## src/rtl/dsp_pkg.sv

```systemverilog
// Shared definitions for the DSP output chain: frame constants, the serializer
// state encoding and the frame byte selector.
package dsp_pkg;

   localparam logic [7:0] FRAME_HDR   = 8'hA5;
   localparam int         FRAME_BYTES = 4;

   typedef enum logic [1:0] {
      IDLE,
      START,
      DATA,
      STOP
   } state_e;

   // Byte idx of the frame for a zero-extended 16-bit sample: HDR, HI, LO, HI^LO.
   function automatic logic [7:0] frame_byte(input logic [15:0] sample, input logic [1:0] idx);
      logic [7:0] hi;
      logic [7:0] lo;
      hi = sample[15:8];
      lo = sample[7:0];
      case (idx)
         2'd0:    return FRAME_HDR;
         2'd1:    return hi;
         2'd2:    return lo;
         default: return hi ^ lo;
      endcase
   endfunction

endpackage

```

## src/rtl/uart_tx_byte.sv

```systemverilog
// 8N1 byte serializer. A load while idle, or on the final stop-bit cycle,
// starts the next start bit on the following cycle so bytes run back to back.
module uart_tx_byte
   import dsp_pkg::*;
#(
   parameter int clk_per_bit = 868
) (
   input  logic       clk,
   input  logic       rst_n,
   input  logic       i_load,
   input  logic [7:0] i_byte,
   output logic       o_tx,
   output logic       o_done
);

   localparam int                BAUD_W    = (clk_per_bit > 1) ? $clog2(clk_per_bit) : 1;
   localparam logic [BAUD_W-1:0] BAUD_LAST = BAUD_W'(clk_per_bit - 1);

   state_e            r_state;
   state_e            w_state_nxt;
   logic [BAUD_W-1:0] r_baud;
   logic [2:0]        r_bit;
   logic [7:0]        r_shift;
   logic              r_tx;
   logic              w_tx_nxt;
   logic              w_tick;
   logic              w_accept;

   assign w_tick   = (r_baud == BAUD_LAST);
   assign o_done   = (r_state == STOP) && w_tick;
   assign w_accept = i_load && ((r_state == IDLE) || o_done);
   assign o_tx     = r_tx;

   always_ff @(posedge clk or negedge rst_n) begin
      if (!rst_n) begin
         r_state <= IDLE;
         r_tx    <= 1'b1;
      end else begin
         r_state <= w_state_nxt;
         r_tx    <= w_tx_nxt;
      end
   end

   always_comb begin
      w_state_nxt = r_state;
      w_tx_nxt    = r_tx;
      case (r_state)
         IDLE: begin
            if (i_load) begin
               w_state_nxt = START;
               w_tx_nxt    = 1'b0;
            end
         end
         START: begin
            if (w_tick) begin
               w_state_nxt = DATA;
               w_tx_nxt    = r_shift[0];
            end
         end
         DATA: begin
            if (w_tick) begin
               if (r_bit == 3'd7) begin
                  w_state_nxt = STOP;
                  w_tx_nxt    = 1'b1;
               end else begin
                  w_tx_nxt    = r_shift[1];
               end
            end
         end
         STOP: begin
            if (w_tick) begin
               w_state_nxt = i_load ? START : IDLE;
               w_tx_nxt    = !i_load;
            end
         end
         default: begin
            w_state_nxt = IDLE;
            w_tx_nxt    = 1'b1;
         end
      endcase
   end

   // The baud counter is held at zero while idle so every byte starts on a bit boundary.
   always_ff @(posedge clk or negedge rst_n) begin
      if (!rst_n) begin
         r_baud <= '0;
         r_bit  <= '0;
      end else begin
         if (r_state == IDLE || w_tick) begin
            r_baud <= '0;
         end else begin
            r_baud <= r_baud + 1'b1;
         end
         if (r_state != DATA) begin
            r_bit <= '0;
         end else if (w_tick) begin
            r_bit <= r_bit + 3'd1;
         end
      end
   end

   always_ff @(posedge clk) begin
      if (w_accept) begin
         r_shift <= i_byte;
      end else if (r_state == DATA && w_tick) begin
         r_shift <= r_shift >> 1;
      end
   end

endmodule

```

## src/rtl/avg_uart_tx.sv

```systemverilog
// Frames each averaged sample as A5/HI/LO/CHK and sends it over an 8N1 line,
// with a one-entry holding register between sample arrival and the serializer.
module avg_uart_tx
   import dsp_pkg::*;
#(
   parameter int datlen      = 12,
   parameter int clk_per_bit = 868
) (
   input  logic              clk,
   input  logic              rst_n,
   input  logic [0:datlen-1] avg,
   input  logic              avg_valid,
   output logic              tx,
   output logic              busy,
   output logic              overrun
);

   localparam logic [1:0] LAST_IDX = 2'(FRAME_BYTES - 1);

   logic [15:0] w_avg16;
   logic [15:0] r_active;
   logic [15:0] r_hold;
   logic        r_hold_full;
   logic [1:0]  r_idx;
   logic        r_busy;
   logic        r_overrun;

   logic        w_done;
   logic        w_load;
   logic [7:0]  w_byte;
   logic        w_take_avg;
   logic        w_take_hold;
   logic        w_hold_wr;
   logic        w_hold_clr;
   logic        w_drop;
   logic [1:0]  w_idx_nxt;
   logic        w_busy_nxt;

   assign w_avg16 = 16'(avg);
   assign busy    = r_busy;
   assign overrun = r_overrun;

   uart_tx_byte #(
      .clk_per_bit(clk_per_bit)
   ) u_ser (
      .clk   (clk),
      .rst_n (rst_n),
      .i_load(w_load),
      .i_byte(w_byte),
      .o_tx  (tx),
      .o_done(w_done)
   );

   // At frame end the slot being vacated is free again, so an arrival in that
   // same cycle is never dropped: it either follows the held sample or starts directly.
   always_comb begin
      w_load      = 1'b0;
      w_byte      = FRAME_HDR;
      w_take_avg  = 1'b0;
      w_take_hold = 1'b0;
      w_hold_wr   = 1'b0;
      w_hold_clr  = 1'b0;
      w_drop      = 1'b0;
      w_idx_nxt   = r_idx;
      w_busy_nxt  = r_busy;
      if (w_done) begin
         if (r_idx != LAST_IDX) begin
            w_load    = 1'b1;
            w_byte    = frame_byte(r_active, r_idx + 2'd1);
            w_idx_nxt = r_idx + 2'd1;
            if (avg_valid) begin
               w_hold_wr = !r_hold_full;
               w_drop    = r_hold_full;
            end
         end else if (r_hold_full) begin
            w_load      = 1'b1;
            w_take_hold = 1'b1;
            w_idx_nxt   = '0;
            w_hold_wr   = avg_valid;
            w_hold_clr  = !avg_valid;
         end else if (avg_valid) begin
            w_load     = 1'b1;
            w_take_avg = 1'b1;
            w_idx_nxt  = '0;
         end else begin
            w_busy_nxt = 1'b0;
            w_idx_nxt  = '0;
         end
      end else if (avg_valid) begin
         if (!r_busy) begin
            w_load     = 1'b1;
            w_take_avg = 1'b1;
            w_idx_nxt  = '0;
            w_busy_nxt = 1'b1;
         end else if (!r_hold_full) begin
            w_hold_wr = 1'b1;
         end else begin
            w_drop    = 1'b1;
         end
      end
   end

   always_ff @(posedge clk or negedge rst_n) begin
      if (!rst_n) begin
         r_busy      <= 1'b0;
         r_idx       <= '0;
         r_hold_full <= 1'b0;
         r_overrun   <= 1'b0;
      end else begin
         r_busy    <= w_busy_nxt;
         r_idx     <= w_idx_nxt;
         r_overrun <= w_drop;
         if (w_hold_wr) begin
            r_hold_full <= 1'b1;
         end else if (w_hold_clr) begin
            r_hold_full <= 1'b0;
         end
      end
   end

   always_ff @(posedge clk) begin
      if (w_take_avg) begin
         r_active <= w_avg16;
      end else if (w_take_hold) begin
         r_active <= r_hold;
      end
      if (w_hold_wr) begin
         r_hold <= w_avg16;
      end
   end

endmodule

```

## config.mk

```make
export PLATFORM = ihp-sg13g2
export DESIGN_NAME = avg_uart_tx
export DESIGN_NICKNAME = d
export VERILOG_FILES = /design/src/rtl/dsp_pkg.sv /design/src/rtl/uart_tx_byte.sv /design/src/rtl/avg_uart_tx.sv
export SDC_FILE = /design/constraint.sdc
export NUM_CORES = 1
export LEC_CHECK = 0
export CAP_MARGIN = 25
export CELL_PAD_IN_SITES_DETAIL_PLACEMENT = 1
export CELL_PAD_IN_SITES_GLOBAL_PLACEMENT = 2
export CORE_MARGIN = 20
export CORE_UTILIZATION = 35
export CTS_CLUSTER_SIZE = 6
export DETAILED_ROUTE_END_ITERATION = 12
export DONT_BUFFER_PORTS = 1
export PLACE_DENSITY = 0.79
export SYNTH_ARGS = -nofsm -noshare
export SYNTH_HDL_FRONTEND = slang
export SYNTH_SLANG_ARGS = --single-unit
```

## constraint.sdc

```tcl
create_clock -name clk -period 1.6 [get_ports clk]
set_input_delay 0.08 -clock clk [delete_from_list [all_inputs] [get_ports clk]]
set_output_delay 0.08 -clock clk [all_outputs]
set_load 0.005 [all_outputs]
```

## ihp-sg13g2_excerpts/config.mk

```make
# From ihp-sg13g2/config.mk (excerpt)
# A value set with ?= is a default, which the design's own settings replace.
export DONT_USE_CELLS += \
sg13g2_lgcp_1 \
sg13g2_sighold \
sg13g2_slgcp_1 \
sg13g2_dfrbp_2
export CORE_MARGIN ?= 17.5
export PLACE_DENSITY ?= 0.65
export MIN_ROUTING_LAYER    ?= Metal2
export MAX_ROUTING_LAYER    ?= Metal5
```

## ihp-sg13g2_excerpts/tech.lef

```lef
# From ihp-sg13g2/lef/sg13g2_tech.lef (excerpt)
LAYER Metal2
  TYPE ROUTING ;
  DIRECTION VERTICAL ;
  PITCH 0.48 ;
  WIDTH 0.20 ;
END Metal2
LAYER Metal3
  TYPE ROUTING ;
  DIRECTION HORIZONTAL ;
  PITCH 0.42 ;
  WIDTH 0.20 ;
END Metal3
LAYER Metal4
  TYPE ROUTING ;
  DIRECTION VERTICAL ;
  PITCH 0.48 ;
  WIDTH 0.20 ;
END Metal4
LAYER Metal5
  TYPE ROUTING ;
  DIRECTION HORIZONTAL ;
  PITCH 0.42 ;
  WIDTH 0.20 ;
END Metal5
# From ihp-sg13g2/lef/sg13g2_stdcell.lef (excerpt)
SITE CoreSite
  CLASS CORE ;
  SIZE 0.48 BY 3.78 ;
END CoreSite
```

## ihp-sg13g2_excerpts/setRC.tcl

```tcl
# From ihp-sg13g2/setRC.tcl (excerpt)
# kohm/um and pF/um, for estimates until the routed wires are extracted.
set_layer_rc -layer Metal2 -resistance 2.53519E-03 -capacitance 1.69121E-04
set_layer_rc -layer Metal3 -resistance 1.54329E-03 -capacitance 1.82832E-04
set_layer_rc -layer Metal4 -resistance 6.31424E-04 -capacitance 1.66454E-04
set_layer_rc -layer Metal5 -resistance 6.84051E-04 -capacitance 8.57431E-05
set_wire_rc -signal -resistance 2.07259E-03 -capacitance 1.73072E-04
set_wire_rc -clock -resistance 2.48603E-03 -capacitance 1.44812E-04
```

## ihp-sg13g2_excerpts/cells.lib

```liberty
/* An excerpt, not the whole library; the values are those that the flow read. Cells: for some kinds
   of gate, the type with the most instances after synthesis of run 1. Some cells of the worst setup
   path after synthesis of run 1 are included. Some of that path's arcs have their delay table, with
   only the index points near the path's slews and loads. Of an arc's conditions, only those that
   set its delay on the path are kept. Everything else is left out. */
/* ihp-sg13g2/lib/sg13g2_stdcell_typ_1p20V_25C.lib */
library (sg13g2_stdcell_typ_1p20V_25C) {
  delay_model : table_lookup;
  capacitive_load_unit (1,pf);
  leakage_power_unit : "1pW";
  time_unit : "1ns";
  voltage_unit : "1V";
  input_threshold_pct_fall : 50;
  input_threshold_pct_rise : 50;
  nom_temperature : 25;
  nom_voltage : 1.2;
  output_threshold_pct_fall : 50;
  output_threshold_pct_rise : 50;
  slew_lower_threshold_pct_fall : 20;
  slew_lower_threshold_pct_rise : 20;
  slew_upper_threshold_pct_fall : 80;
  slew_upper_threshold_pct_rise : 80;
  operating_conditions (sg13g2_stdcell_typ_1p20V_25C) {
    process : 1;
    temperature : 25;
    voltage : 1.2;
  }
  lu_table_template (TIMING_DELAY_7x7ds1) {
    variable_1 : input_net_transition;
    variable_2 : total_output_net_capacitance;
  }
  cell (sg13g2_a21oi_1) {
    area : 9.072;
    pin (Y) {
      direction : "output";
      function : "!((A1*A2)+B1)";
      max_capacitance : 0.3;
      timing () {
        related_pin : "A1";
        timing_sense : negative_unate;
        timing_type : combinational;
        cell_fall (TIMING_DELAY_7x7ds1) {
          index_1 ("0.0966, 0.174, 0.3294, 0.6408");
          index_2 ("0.001, 0.0234");
          values ( \
            "0.0686326, 0.176287", \
            "0.0868663, 0.213236", \
            "0.112125, 0.271752", \
            "0.147382, 0.359059" \
          );
        }
      }
    }
    pin (A1) {
      direction : "input";
      capacitance : 0.00301392;
    }
    pin (A2) {
      direction : "input";
      capacitance : 0.00304949;
    }
    pin (B1) {
      direction : "input";
      capacitance : 0.00287829;
    }
  }
  cell (sg13g2_a22oi_1) {
    area : 10.8486;
    pin (Y) {
      direction : "output";
      function : "!((A1*A2)+(B1*B2))";
      max_capacitance : 0.3;
      timing () {
        related_pin : "B1";
        timing_sense : negative_unate;
        timing_type : combinational;
        when : "(A1 * !A2)";
        cell_rise (TIMING_DELAY_7x7ds1) {
          index_1 ("0.0186, 0.0966");
          index_2 ("0.001, 0.0234");
          values ( \
            "0.0570122, 0.189285", \
            "0.0875936, 0.225227" \
          );
        }
      }
    }
    pin (A1) {
      direction : "input";
      capacitance : 0.00310361;
    }
    pin (A2) {
      direction : "input";
      capacitance : 0.00309569;
    }
    pin (B1) {
      direction : "input";
      capacitance : 0.00303787;
    }
    pin (B2) {
      direction : "input";
      capacitance : 0.00301539;
    }
  }
  cell (sg13g2_buf_4) {
    area : 14.5152;
    pin (X) {
      direction : "output";
      function : "A";
      max_capacitance : 1.2;
      timing () {
        related_pin : "A";
        timing_sense : positive_unate;
        timing_type : combinational;
        cell_rise (TIMING_DELAY_7x7ds1) {
          index_1 ("0.0966, 0.174");
          index_2 ("0.001, 0.0936, 0.156");
          values ( \
            "0.112562, 0.189354, 0.233147", \
            "0.142069, 0.221334, 0.264958" \
          );
        }
      }
    }
    pin (A) {
      direction : "input";
      capacitance : 0.00370215;
    }
  }
  cell (sg13g2_dfrbpq_1) {
    area : 48.9888;
    cell_leakage_power : 510.516;
    pin (Q) {
      direction : "output";
      function : "IQ";
      max_capacitance : 0.3;
      timing () {
        related_pin : "CLK";
        timing_sense : non_unate;
        timing_type : rising_edge;
        cell_rise (TIMING_DELAY_7x7ds1) {
          index_1 ("0.0186, 0.0966");
          index_2 ("0.001, 0.0234");
          values ( \
            "0.156312, 0.221556", \
            "0.193883, 0.259702" \
          );
        }
      }
    }
    pin (CLK) {
      direction : "input";
      capacitance : 0.00276968;
    }
    pin (D) {
      direction : "input";
      capacitance : 0.00141962;
    }
    pin (RESET_B) {
      direction : "input";
      capacitance : 0.00508666;
    }
    ff (IQ,IQN) {
      clear : "RESET_B'";
      clocked_on : "CLK";
      next_state : "D";
    }
  }
  cell (sg13g2_mux2_1) {
    area : 18.144;
    pin (X) {
      direction : "output";
      function : "(!S*A0)+(S*A1)";
      max_capacitance : 0.3;
      timing () {
        related_pin : "S";
        timing_sense : negative_unate;
        timing_type : combinational;
        when : "(A0 * !A1)";
        cell_fall (TIMING_DELAY_7x7ds1) {
          index_1 ("0.0186, 0.0966");
          index_2 ("0.001, 0.0234");
          values ( \
            "0.138607, 0.204684", \
            "0.171992, 0.237997" \
          );
        }
      }
    }
    pin (A0) {
      direction : "input";
      capacitance : 0.00278055;
    }
    pin (A1) {
      direction : "input";
      capacitance : 0.00288461;
    }
    pin (S) {
      direction : "input";
      capacitance : 0.00505031;
    }
  }
  cell (sg13g2_nand2_1) {
    area : 7.2576;
    cell_leakage_power : 81.2456;
    pin (Y) {
      direction : "output";
      function : "!(A*B)";
      max_capacitance : 0.3;
    }
    pin (A) {
      direction : "input";
      capacitance : 0.00288593;
    }
    pin (B) {
      direction : "input";
      capacitance : 0.00297812;
    }
  }
  cell (sg13g2_nand4_1) {
    area : 10.8864;
    pin (Y) {
      direction : "output";
      function : "!(A*B*C*D)";
      max_capacitance : 0.3;
      timing () {
        related_pin : "B";
        timing_sense : negative_unate;
        timing_type : combinational;
        cell_fall (TIMING_DELAY_7x7ds1) {
          index_1 ("0.0186, 0.0966");
          index_2 ("0.001, 0.0234");
          values ( \
            "0.0712232, 0.249198", \
            "0.0971045, 0.281225" \
          );
        }
      }
    }
    pin (A) {
      direction : "input";
      capacitance : 0.00287103;
    }
    pin (B) {
      direction : "input";
      capacitance : 0.00301034;
    }
    pin (C) {
      direction : "input";
      capacitance : 0.00302907;
    }
    pin (D) {
      direction : "input";
      capacitance : 0.00299934;
    }
  }
  cell (sg13g2_nor2_1) {
    area : 7.2576;
    cell_leakage_power : 82.9235;
    pin (Y) {
      direction : "output";
      function : "!(A+B)";
      max_capacitance : 0.3;
    }
    pin (A) {
      direction : "input";
      capacitance : 0.00304068;
    }
    pin (B) {
      direction : "input";
      capacitance : 0.00291906;
    }
  }
  cell (sg13g2_nor3_2) {
    area : 16.3296;
    pin (Y) {
      direction : "output";
      function : "!(A+B+C)";
      max_capacitance : 0.6;
      timing () {
        related_pin : "C";
        timing_sense : negative_unate;
        timing_type : combinational;
        cell_rise (TIMING_DELAY_7x7ds1) {
          index_1 ("0.0966, 0.174");
          index_2 ("0.001, 0.0468");
          values ( \
            "0.0695274, 0.282839", \
            "0.0837911, 0.313448" \
          );
        }
      }
    }
    pin (A) {
      direction : "input";
      capacitance : 0.00575969;
    }
    pin (B) {
      direction : "input";
      capacitance : 0.0057518;
    }
    pin (C) {
      direction : "input";
      capacitance : 0.00557185;
    }
  }
  cell (sg13g2_o21ai_1) {
    area : 9.072;
    cell_leakage_power : 126.64;
    pin (Y) {
      direction : "output";
      function : "!((A1+A2)*B1)";
      max_capacitance : 0.3;
    }
    pin (A1) {
      direction : "input";
      capacitance : 0.00337155;
    }
    pin (A2) {
      direction : "input";
      capacitance : 0.0033406;
    }
    pin (B1) {
      direction : "input";
      capacitance : 0.00320963;
    }
  }
}
```

== Use of the excerpt's cells after synthesis of run 1 ==
{| class="wikitable"
|+ Instances and area
! cell !! count !! total area (sq um)
|-
| dfrbpq_1 || 53 || 2596.4
|-
| nand2_1 || 33 || 239.5
|-
| o21ai_1 || 28 || 254.0
|-
| nor2_1 || 21 || 152.4
|-
| a21oi_1 || 17 || 154.2
|-
| mux2_1 || 16 || 290.3
|-
| nand4_1 || 14 || 152.4
|-
| a22oi_1 || 9 || 97.6
|-
| buf_4 || 3 || 43.5
|-
| nor3_2 || 1 || 16.3
|-
| types not in the excerpt (19) || 106 || 1079.6
|-
| all cells || 301 || 5076.4
|}

== Slew, load and delay along the worst setup path after synthesis of run 1 ==
OpenSTA, ideal clock, no wires.

* Path type: reg2reg
* Launch clock arrival: 0.0000 ns

{| class="wikitable"
|+ Arcs
! cell !! pins !! edges !! slew at the input (ns) !! load (pF) !! cell delay (ns) !! arrival at the output (ns)
|-
| dfrbpq_1 || CLK->Q || rise->rise || 0.0000 || 0.0170 || 0.1937 || 0.1937
|-
| nand4_1 || B->Y || rise->fall || 0.0784 || 0.0104 || 0.1681 || 0.3619
|-
| nor3_2 || C->Y || fall->rise || 0.1556 || 0.0206 || 0.1770 || 0.5388
|-
| a21oi_1 || A1->Y || rise->fall || 0.1772 || 0.0029 || 0.0982 || 0.6370
|-
| a22oi_1 || B1->Y || fall->rise || 0.0652 || 0.0140 || 0.1542 || 0.7912
|-
| buf_4 || A->X || rise->rise || 0.1587 || 0.0510 || 0.1788 || 0.9700
|-
| mux2_1 || S->X || rise->fall || 0.0708 || 0.0014 || 0.1622 || 1.1322
|}

* Arrival: 1.1322 ns
* Required time: 1.4783 ns
* Path slack: 0.3461 ns

==> out/results.txt, run 1 <==
Outcome - complete, no violations
N_diodes - 0
DRC Markers - 0
Maxcap violations - 0
Clock Path Buffers - 2
CTS tree - done
Clk Latency, worst-skew pair - 0.24 ns
RSZ-0062 raised after global routing - no
Via/cell ratio - 6.08
Synth warnings - 1
Final clock skew - 0.00545 ns
Number of synthesized register bits - 53
CTS H-Tree Depth - 3
Antenna-violating nets left - 0
Slew margin rel. - 89.1%
Dpl hpwl - 6670 um
Max Slew Vio Count - 0
Die area - 25,700 um2
Overall die height - 160 um
Share of post-route cells with drive strength above 1 - 4.35%
Synth cell types - 29
Metal4 WL - 79 um
Core Area - 14,100 um2
Hold Path Class - primary input to flip-flop
Crit path time final - 1.48 ns
Post-synthesis cell area - 5080 um2
First-pass GRT wire length - 14,300 um
Fin. Hold Viols - 0
I/O pins - 18
Non-Filler Instances - 368
P&R area growth vs syn - 13.1%
Worst EP arrival - 1.60 ns
Final instance area - 5740 um2
Worst-path clk slew - 0.05 ns
DIE WIDTH - 160 um
DRT Pass-1 Iters - 4
Largest net degree at the start of global routing - 22
Max-fanout violation count - 0
Fmax - 676 MHz
Worst slew pin tran - 0.272 ns
Vias - 2,238
Critical Path Sink Type - flip-flop
Port Buf Inserts - 0
Root buffer cell - buf_4
Initial antenna violation count - 0
Vias in the first global route - 2,379
WL Metal2 - 5040 um
Final WS setup - 0.122 ns
Routability congestion estimate - 0.476
Register area share after synthesis - 51.1%
Mean area per synthesized cell - 16.9 um2
Drt wl/cell - 24.6 um
Routed wl Metal3 - 3920 um
LEAKAGE - 512 nW
Placed Cells - 337
# clock sinks - 53
Placed inst area - 5320 um2
Starting Density - 36.1%
# Taps - 0
Total GRT Usage - 4.81%
Setup crit start kind - flip-flop
Congestion Overflow GR - 0
Sum Neg Setup Slack - 0 ns
Rows - 31
Cell count after synthesis - 301
Power per Cell Area - 455 nW/um2
Max VDD drop - 3.35 mV
Final hold slack - 0.0188 ns
Critical path peak fanout - 8
Routed wire length - 9040 um
Initial DRC count - 90
CP required - 1.72 ns
Pre-CTS WS - 0.0676 ns
Tcrit/Tclk final - 92.4%
# setup viols final - 0
CTS buffer count - 9
Layout fillers - 989
Crit Path Class - flip-flop to flip-flop
Final nets - 382
==> layout make-up <==
cell class | instances | area, um2 | share of cell area, %
Sequential cell | 53 | 2600 | 45.2
Multi-Input combinational cell | 221 | 2280 | 39.7
Timing Repair Buffer | 40 | 432 | 7.52
Tie cell | 32 | 232 | 4.04
Clock buffer | 9 | 131 | 2.27
Inverter | 10 | 54.4 | 0.948
Clock inverter | 3 | 16.3 | 0.284
==> synthesized netlist by cell type, drive strengths merged <==
| cell type | n | area share [%] |
|---|---|---|
| nor3 | 3 | 0.68 |
| and2 | 3 | 0.54 |
| nand3b | 2 | 0.50 |
| nand3 | 22 | 3.9 |
| nand2b | 11 | 2.0 |
| nand2 | 33 | 4.7 |
| nand4 | 14 | 3.0 |
| a21oi | 17 | 3.0 |
| and3 | 3 | 0.75 |
| or3 | 2 | 0.50 |
| tiehi | 1 | 0.14 |
| mux2 | 16 | 5.7 |
| a22oi | 9 | 1.9 |
| xor2 | 9 | 2.6 |
| xnor2 | 5 | 1.4 |
| or2 | 5 | 0.89 |
| buf | 16 | 2.8 |
| inv | 10 | 1.1 |
| o21ai | 28 | 5.0 |
| a21o | 6 | 1.5 |
| a221oi | 7 | 2.0 |
| nor2 | 21 | 3.0 |
| nor2b | 2 | 0.36 |
| and4 | 2 | 0.57 |
| nor4 | 1 | 0.21 |
| dfrbpq | 53 | 51 |
==> through the flow <==
step / util (%) / total power, mW
5_1_grt: 40.8 / 2.72
3_5_place_dp: 37.9 / 2.10
6_report: 40.8 / 2.61
2_1_floorplan: - / 2.06
4_1_cts: 40.5 / 2.64
3_3_place_gp: 37.9 / 2.09
==> cells by family after synthesis <==
family                 after synthesis  share of synthesized area (%)
AND/OR/NAND/NOR                    124                           21.6
AO/OA/AOI/OAI                       67                           13.5
flip-flops                          53                           51.1
buffers and inverters               26                           3.90
multiplexers                        16                           5.72
XOR/XNOR                            14                           4.00
other                                1                          0.143
==> layer usage <==
layer | vias to the layer above | GRT usage, % | part of all wire, %
Metal5 | - | 0 | 0
Metal4 | 0 | 0 | 0.87
Metal3 | 14 | 7.63 | 43
Metal2 | 1015 | 12.1 | 56
Metal1 | 1209 | - | -
==> registers in the layout, summed over array words and instances, names as in the netlist <==
register       cells
u_ser.o_tx         1
u_ser.r_shift      8
overrun            1
r_active          12
u_ser.r_state      2
r_idx              2
r_hold            12
r_hold_full        1
busy               1
u_ser.r_baud      10
u_ser.r_bit        3
==> path summary, 6_finish.rpt <==
path	startpoint	end	slack, ns	depth (start not counted)
worst max-delay path	u_ser.r_baud[1]$_DFF_PN0_	r_active[3]$_DFFE_PP_	0.12	6
worst min-delay path	avg_valid	overrun$_DFF_PN0_	0.02	2
worst max register to register	u_ser.r_baud[1]$_DFF_PN0_	r_active[3]$_DFFE_PP_	0.12	6
worst min register to register	u_ser.r_shift[2]$_DFFE_PP_	u_ser.r_shift[2]$_DFFE_PP_	0.29	2
max in group asynchronous	rst_n	u_ser.o_tx$_DFFE_PN1P_	0.84	3
min in group asynchronous	rst_n	u_ser.r_state[1]$_DFFE_PN0P_	0.45	2
==> power breakdown <==
part | internal [mW] | total [mW] | switching, mW
logic | 0.0938 | 0.176 | 0.0823
clock network | 0.213 | 0.506 | 0.292
registers | 1.88 | 1.93 | 0.0536
total | 2.18 | 2.61 | 0.428
==> critical path: stages, from the launching register on <==
cell	delay (ns)
dfrbpq_1	0.24
nand4_1	0.21
or3_1	0.26
o21ai_1	0.19
buf_1	0.21
nand4_1	0.17
nand3_1	0.08
==> cell usage in the layout, fill, tap and decap left out, types with 6 or more instances in the layout <==
master         count
buf_1             21
a22oi_1            9
nand3_1           22
o21ai_1           28
buf_4             10
a21o_1             6
nand4_1           14
a221oi_1           7
a21oi_1           16
xor2_1             9
dfrbpq_1          53
nand2b_1          11
mux2_1            16
nor2_1            21
dlygate4sd3_1     14
nand2_1           33
tiehi             32
inv_1             13
==> what timing repair did <==
item	4_1_cts	5_1_grt
setup buffers	0	1
resized for setup	0	2
hold buffers	14	0
hold endpoints to repair	47	0
endpoints found under the setup margin	0	16
Power figures use the tool's default switching activity.
==> run 2, diff against run 1 <==
--- a/config.mk
+++ b/config.mk
@@ -5,6 +5,7 @@
 export SDC_FILE = /design/constraint.sdc
 export NUM_CORES = 1
 export LEC_CHECK = 0
+export ABC_AREA = 1
 export CAP_MARGIN = 25
 export CELL_PAD_IN_SITES_DETAIL_PLACEMENT = 1
 export CELL_PAD_IN_SITES_GLOBAL_PLACEMENT = 2
@@ -13,7 +14,7 @@
 export CTS_CLUSTER_SIZE = 6
 export DETAILED_ROUTE_END_ITERATION = 12
 export DONT_BUFFER_PORTS = 1
-export PLACE_DENSITY = 0.79
+export PLACE_DENSITY = 0.81
 export SYNTH_ARGS = -nofsm -noshare
 export SYNTH_HDL_FRONTEND = slang
 export SYNTH_SLANG_ARGS = --single-unit
==> out/results.txt, run 2 <==
Outcome - complete, no violations
Core Area - 13,300 um2 (-5.5%)
First-pass GRT wire length - 13,400 um (-6.4%)
Placed inst area - 5110 um2 (-4.1%)
P&R area growth vs syn - 14.4%
Worst r2r path cells - 11 (+5)
Initial DRC count - 78 (-13%)
Dpl hpwl - 6190 um (-7.1%)
Commonest non-fill, non-tap cell in the layout - nand2_1
Power per Cell Area - 433 nW/um2 (-4.9%)
Worst-path clk slew - 0.05 ns (about the same)
Hold Path Class - primary input to flip-flop
Crit path time final - 1.46 ns (-0.0186 ns)
Total GRT Usage - 4.75% (-0.059 points)
# Taps - 0 (unchanged)
Cell count after synthesis - 329 (+9.3%)
Max-fanout violation count - 0 (unchanged)
Share of post-route cells with drive strength above 1 - 6.44% (+2.1 points)
Max Slew Vio Count - 0 (unchanged)
Final hold slack - 0.0795 ns (+0.0606 ns)
Synth area leaders - dfrbpq_1 54%, nand2_1 9.2%, nor2_1 7.7%, inv_1 4.7%, o21ai_1 4.5%
Max VDD drop - 10.5 mV (+210%)
Die area - 24,800 um2 (-3.6%)
Synth cell types - 24 (-17%)
# setup viols final - 0 (unchanged)
Maxcap violations - 0 (unchanged)
Worst slew pin tran - 0.250 ns (-0.0223 ns)
CP Launch Point - u_ser.r_baud[0]$_DFF_PN0_
Synth cell count leaders - 61 x nand2_1, 53 x dfrbpq_1, 51 x nor2_1
Overall die height - 158 um (-1.8%)
Largest net degree at the start of global routing - 22 (unchanged)
DRC Markers - 0 (unchanged)
Most frequent cell after synthesis - nand2_1
DIE WIDTH - 158 um (-1.8%)
Via/cell ratio - 5.39 (-11%)
Tcrit/Tclk final - 91.2% (-1.2 points)
Starting Density - 36.4% (+0.29 points)
Number of synthesized register bits - 53 (unchanged)
Root buffer cell - buf_4
CTS H-Tree Depth - 3 (unchanged)
Commonest cells after routing, fill and taps aside - 61 x nand2_1, 53 x dfrbpq_1, 51 x nor2_1
Clock Path Buffers - 2 (unchanged)
I/O pins - 18 (unchanged)
Slew margin rel. - 90.0% (+0.89 points)
Total Power - 2.39 mW (-8.4%)
Mean area per synthesized cell - 14.7 um2 (-13%)
Critical path endpoint - r_hold[0]$_DFFE_PP_
Clk Latency, worst-skew pair - 0.24 ns (about the same)
Synth area leader - dfrbpq_1
Critical Path Sink Type - flip-flop
R2R Path End - r_hold[0]$_DFFE_PP_
CTS tree - done
Biggest regs - r_active x12, r_hold x12, u_ser.r_baud x10
Final nets - 418 (+9.4%)
N_diodes - 0 (unchanged)
Antenna-violating nets left - 0 (unchanged)
Congestion Overflow GR - 0 (unchanged)
Vias - 2,179 (-2.6%)
DRT Pass-1 Iters - 4 (unchanged)
CP required - 1.71 ns (about the same)
Routed wire length - 8190 um (-9.3%)
Drt wl/cell - 20.3 um (-17%)
Critical path peak fanout - 8 (unchanged)
Synth warnings - 1 (unchanged)
Layout fillers - 979 (-1.0%)
Final instance area - 5530 um2 (-3.7%)
Reg2reg setup slack - 0.14 ns (+0.02 ns)
Routability congestion estimate - 0.474 (-0.53%)
Critical R2R Launch - u_ser.r_baud[0]$_DFF_PN0_
Share of the synthesized area in the top cell type - 53.7% (+2.6 points)
Post-synthesis cell area - 4830 um2 (-4.8%)
Fmax - 685 MHz (+1.3%)
Setup crit start kind - flip-flop
Worst EP arrival - 1.57 ns (-0.03 ns)
Crit Path Class - flip-flop to flip-flop
CTS buffer count - 9 (unchanged)
LEAKAGE - 465 nW (-9.3%)
# clock sinks - 53 (unchanged)
Fin. Hold Viols - 0 (unchanged)
Rows - 30 (-3.2%)
Vias in the first global route - 2,349 (-1.3%)
Initial antenna violation count - 0 (unchanged)
Register area share after synthesis - 53.7% (+2.6 points)
Final clock skew - 0.00573 ns (+0.000277 ns)
Sum Neg Setup Slack - 0 ns (unchanged)
Primary FF master, synth - dfrbpq_1
Port Buf Inserts - 0 (unchanged)
-- run 2: worst max-delay path, stage by stage, from the launching register on --
cell and delay, ns:
dfrbpq_1 0.21, nand2_2 0.08, inv_2 0.05, nand3_1 0.11
nor3_2 0.12, buf_2 0.13, nand2_2 0.07, nand2_1 0.07
nand4_1 0.15, buf_4 0.13, buf_1 0.10, o21ai_1 0.10
-- run 2: per-layer routing --
metal   vias up  part of all wire [%]  wire length (um)  global-route usage (%)
Metal4        0                  0.26                21                       0
Metal2      971                    57              4690                    12.4
Metal3        4                    42              3480                    7.18
Metal1     1204                     -                 -                       -
Metal5        -                     0                 0                       0
-- run 2: worst min path at each step --
stage | startpoint | end | slack, ns | cells after the start
after floorplan | rst_n | busy$_DFFE_PN0P_ | 0.18 | 0
after global placement | rst_n | overrun$_DFF_PN0_ | 0.19 | 0
after detailed placement | rst_n | busy$_DFFE_PN0P_ | 0.19 | 0
after CTS | avg_valid | r_hold_full$_DFFE_PN0P_ | 0.06 | 3
after global routing | avg_valid | r_hold_full$_DFFE_PN0P_ | 0.05 | 3
final | avg_valid | r_hold_full$_DFFE_PN0P_ | 0.08 | 3
-- run 2: kinds of logic (layout without fill, tap and decap cells) --
kind of cell	after synthesis	count (layout)	synth area share, %
AOI/OAI and AO/OA	51	51	9.91
xor gates and xnor gates	2	2	0.601
and+or+nand+nor	167	167	27.6
buffers and inverters	55	99	8.07
other	1	32	0.150
DFF	53	53	53.7
-- run 2: stage by stage --
stage          worst slack (ns)  util (%)  cells
2_1_floorplan             0.347         -    360
3_3_place_gp             0.0681      38.4    372
3_5_place_dp             0.0564      38.4    372
4_1_cts                  0.0390      41.3    398
5_1_grt               -0.000650      41.6    404
6_report                  0.140      41.6    404
-- run 2: repair_timing --
action,in CTS,in global routing
hold endpoints to repair,34,0
setup buffers,0,3
gates resized for setup,0,2
hold buffers,14,0
endpoints found under the setup margin,0,22
-- run 2: final cells by class --
cell class / count / area [um2] / share of cell area (%)
timing repair buffer: 42 / 464 / 8.40
clock inverter: 3 / 16.3 / 0.295
multi-input combinational: 220 / 1840 / 33.3
clock buffer: 9 / 131 / 2.36
tie: 32 / 232 / 4.20
inverter: 45 / 250 / 4.53
sequential: 53 / 2600 / 46.9
-- run 2: where the power goes --
part | internal [mW] | switching [mW]
combinational | 0.0410 | 0.0469
clock | 0.213 | 0.290
sequential | 1.79 | 0.0111
==> run 3, diff against run 2 <==
--- a/config.mk
+++ b/config.mk
@@ -15,6 +15,7 @@
 export DETAILED_ROUTE_END_ITERATION = 12
 export DONT_BUFFER_PORTS = 1
 export PLACE_DENSITY = 0.81
+export RECOVER_POWER = 50
 export SYNTH_ARGS = -nofsm -noshare
 export SYNTH_HDL_FRONTEND = slang
 export SYNTH_SLANG_ARGS = --single-unit
==> out/results.txt, run 3 (synthesis results as in run 2) <==
Outcome - complete, no violations
DRC Markers - 0 (unchanged)
Critical R2R Launch - u_ser.r_baud[0]$_DFF_PN0_
Initial DRC count - 78 (unchanged)
Vias in the first global route - 2,349 (unchanged)
CP required - 1.71 ns (about the same)
Power per Cell Area - 433 nW/um2 (about the same)
Metal4 WL - 21 um (unchanged)
Core Area - 13,300 um2 (unchanged)
CTS tree - done
Antenna-violating nets left - 0 (unchanged)
Via/cell ratio - 5.39 (unchanged)
Sum Neg Setup Slack - 0 ns (unchanged)
Fin. Hold Viols - 0 (unchanged)
Layout fillers - 980 (+0.10%)
Initial antenna violation count - 0 (unchanged)
Crit path time final - 1.44 ns (-0.0187 ns)
Placed Cells - 372 (unchanged)
Total GRT Usage - 4.75% (unchanged)
Critical Path, Cell by Cell - nand2_2 > inv_2 > nand3_1 > nor3_2 > buf_2 > nand2_2 > nand2_1 > nand4_1 > buf_4 > buf_1 > o21ai_1
WP buf/inv - 4 (unchanged)
DRT Pass-1 Iters - 4 (unchanged)
Die area - 24,800 um2 (unchanged)
DR top layer - Metal4
Biggest regs - r_active x12, r_hold x12, u_ser.r_baud x10
Commonest non-fill, non-tap cell in the layout - nand2_1
HP Start - avg_valid
Max VDD drop - 10.5 mV (unchanged)
Starting Density - 36.4% (unchanged)
Cell with the most instances on the worst path - nand2_2
Dpl hpwl - 6190 um (unchanged)
Critical path peak fanout - 8 (unchanged)
Rows - 30 (unchanged)
Drt wl/cell - 20.3 um (unchanged)
Routability congestion estimate - 0.474 (unchanged)
Overall die height - 158 um (unchanged)
Placed inst area - 5110 um2 (unchanged)
Clk Latency, worst-skew pair - 0.24 ns (about the same)
Worst r2r path cells - 11 (unchanged)
Maxcap violations - 0 (unchanged)
Port Buf Inserts - 0 (unchanged)
Root buffer cell - buf_4
# setup viols final - 0 (unchanged)
LEAKAGE - 465 nW (about the same)
Final clock skew - 0.00573 ns (unchanged)
Share of post-route cells with drive strength above 1 - 6.19% (-0.25 points)
Critical Path Sink Type - flip-flop
Largest stage delay, worst path - 0.21 ns (about the same)
Max Slew Vio Count - 0 (unchanged)
CTS H-Tree Depth - 3 (unchanged)
Worst-path clk slew - 0.05 ns (about the same)
Max-fanout violation count - 0 (unchanged)
# Taps - 0 (unchanged)
Hold Path Class - primary input to flip-flop
RSZ-0062 raised after global routing - no
Crit-path slowest cell - dfrbpq_1
I/O pins - 18 (unchanged)
Largest net degree at the start of global routing - 22 (unchanged)
Final instance area - 5530 um2 (about the same)
WL Metal2 - 4690 um (unchanged)
Congestion Overflow GR - 0 (unchanged)
R2R Path End - r_hold[0]$_DFFE_PP_
CTS buffer count - 9 (unchanged)
WHS Endpoint - r_hold_full$_DFFE_PN0P_
# clock sinks - 53 (unchanged)
Worst EP arrival - 1.55 ns (-0.02 ns)
Setup crit start kind - flip-flop
Worst slew pin tran - 0.250 ns (unchanged)
Crit Path Class - flip-flop to flip-flop
Routed wire length - 8190 um (unchanged)
Final nets - 418 (unchanged)
First-pass GRT wire length - 13,400 um (unchanged)
Fmax - 694 MHz (+1.3%)
Cells on Worst Hold Path - 3 (unchanged)
DIE WIDTH - 158 um (unchanged)
N_diodes - 0 (unchanged)
Reg2reg setup slack - 0.16 ns (+0.02 ns)
Clock Path Buffers - 2 (unchanged)
Vias - 2,179 (unchanged)
Slew margin rel. - 90.0% (unchanged)
Routed wl Metal3 - 3480 um (unchanged)
Commonest cells after routing, fill and taps aside - 61 x nand2_1, 53 x dfrbpq_1, 51 x nor2_1
WP depth - 11 (unchanged)
P&R area growth vs syn - 14.4% (about the same)
Non-Filler Instances - 404 (unchanged)
Delay-heaviest family, CP - simple AND/OR/NAND/NOR gates
Tcrit/Tclk final - 90.1% (-1.2 points)
## run 3: cell count changes in the layout (fill, tap and decap cells not counted)
cell	change
inv_1	+1
inv_2	-1
## run 3: per-stage QoR
stage               utilization, %  setup WS (ns)  power (mW)  hold slack (ns)
finish                        41.6          0.159        2.39           0.0795
detailed placement            38.4         0.0564        1.88            0.188
floorplan                        -          0.347        1.87            0.177
CTS                           41.3         0.0390        2.42           0.0614
global placement              38.4         0.0681        1.88            0.187
global route                  41.6         0.0180        2.49           0.0509
## run 3: worst max path at each step
| stage | from | to | slack (ns) |
|---|---|---|---|
| final | u_ser.r_baud[0]$_DFF_PN0_ | r_hold[0]$_DFFE_PP_ | 0.16 |
| after global routing | u_ser.r_baud[0]$_DFF_PN0_ | r_hold[3]$_DFFE_PP_ | 0.02 |
| after CTS | u_ser.r_baud[0]$_DFF_PN0_ | r_active[9]$_DFFE_PP_ | 0.04 |
| after detailed placement | u_ser.r_baud[0]$_DFF_PN0_ | r_active[9]$_DFFE_PP_ | 0.06 |
| after global placement | u_ser.r_baud[0]$_DFF_PN0_ | r_active[5]$_DFFE_PP_ | 0.07 |
| after floorplan | u_ser.r_baud[0]$_DFF_PN0_ | r_active[2]$_DFFE_PP_ | 0.35 |
## run 3: cell type report
type | instances | area [um2] | share of cell area (%)
inverter | 45 | 249 | 4.50
clock buffer | 9 | 131 | 2.36
tie | 32 | 232 | 4.20
clock inverter | 3 | 16.3 | 0.295
timing repair buffer | 42 | 464 | 8.40
sequential | 53 | 2600 | 47.0
multi-input combinational | 220 | 1840 | 33.3
## run 3: report_power, final
group          switching [mW]  total [mW]  internal, mW
Combinational          0.0469      0.0879        0.0410
Clock                   0.290       0.504         0.213
Sequential             0.0111        1.80          1.79
## run 3: what timing repair did
action | 4_1_cts | 5_1_grt
endpoints found under the setup margin | 0 | 22
setup buffers | 0 | 3
gates resized for setup | 0 | 2
hold endpoints to repair | 34 | 0
hold buffers | 14 | 0
## run 3: layer usage
| metal | global-route usage [%] | vias up |
|---|---|---|
| Metal1 | - | 1204 |
| Metal2 | 12.4 | 971 |
| Metal3 | 7.18 | 4 |
| Metal4 | 0 | 0 |
| Metal5 | 0 | - |
## run 3: worst reg2reg max path: cells and delay by family, from the launching register on
| kind | cells | stage delay, ns |
|---|---|---|
| AO/OA/AOI/OAI | 1 | 0.10 |
| flip-flops | 1 | 0.21 |
| AND/OR/NAND/NOR | 6 | 0.58 |
| buffers and inverters | 4 | 0.42 |
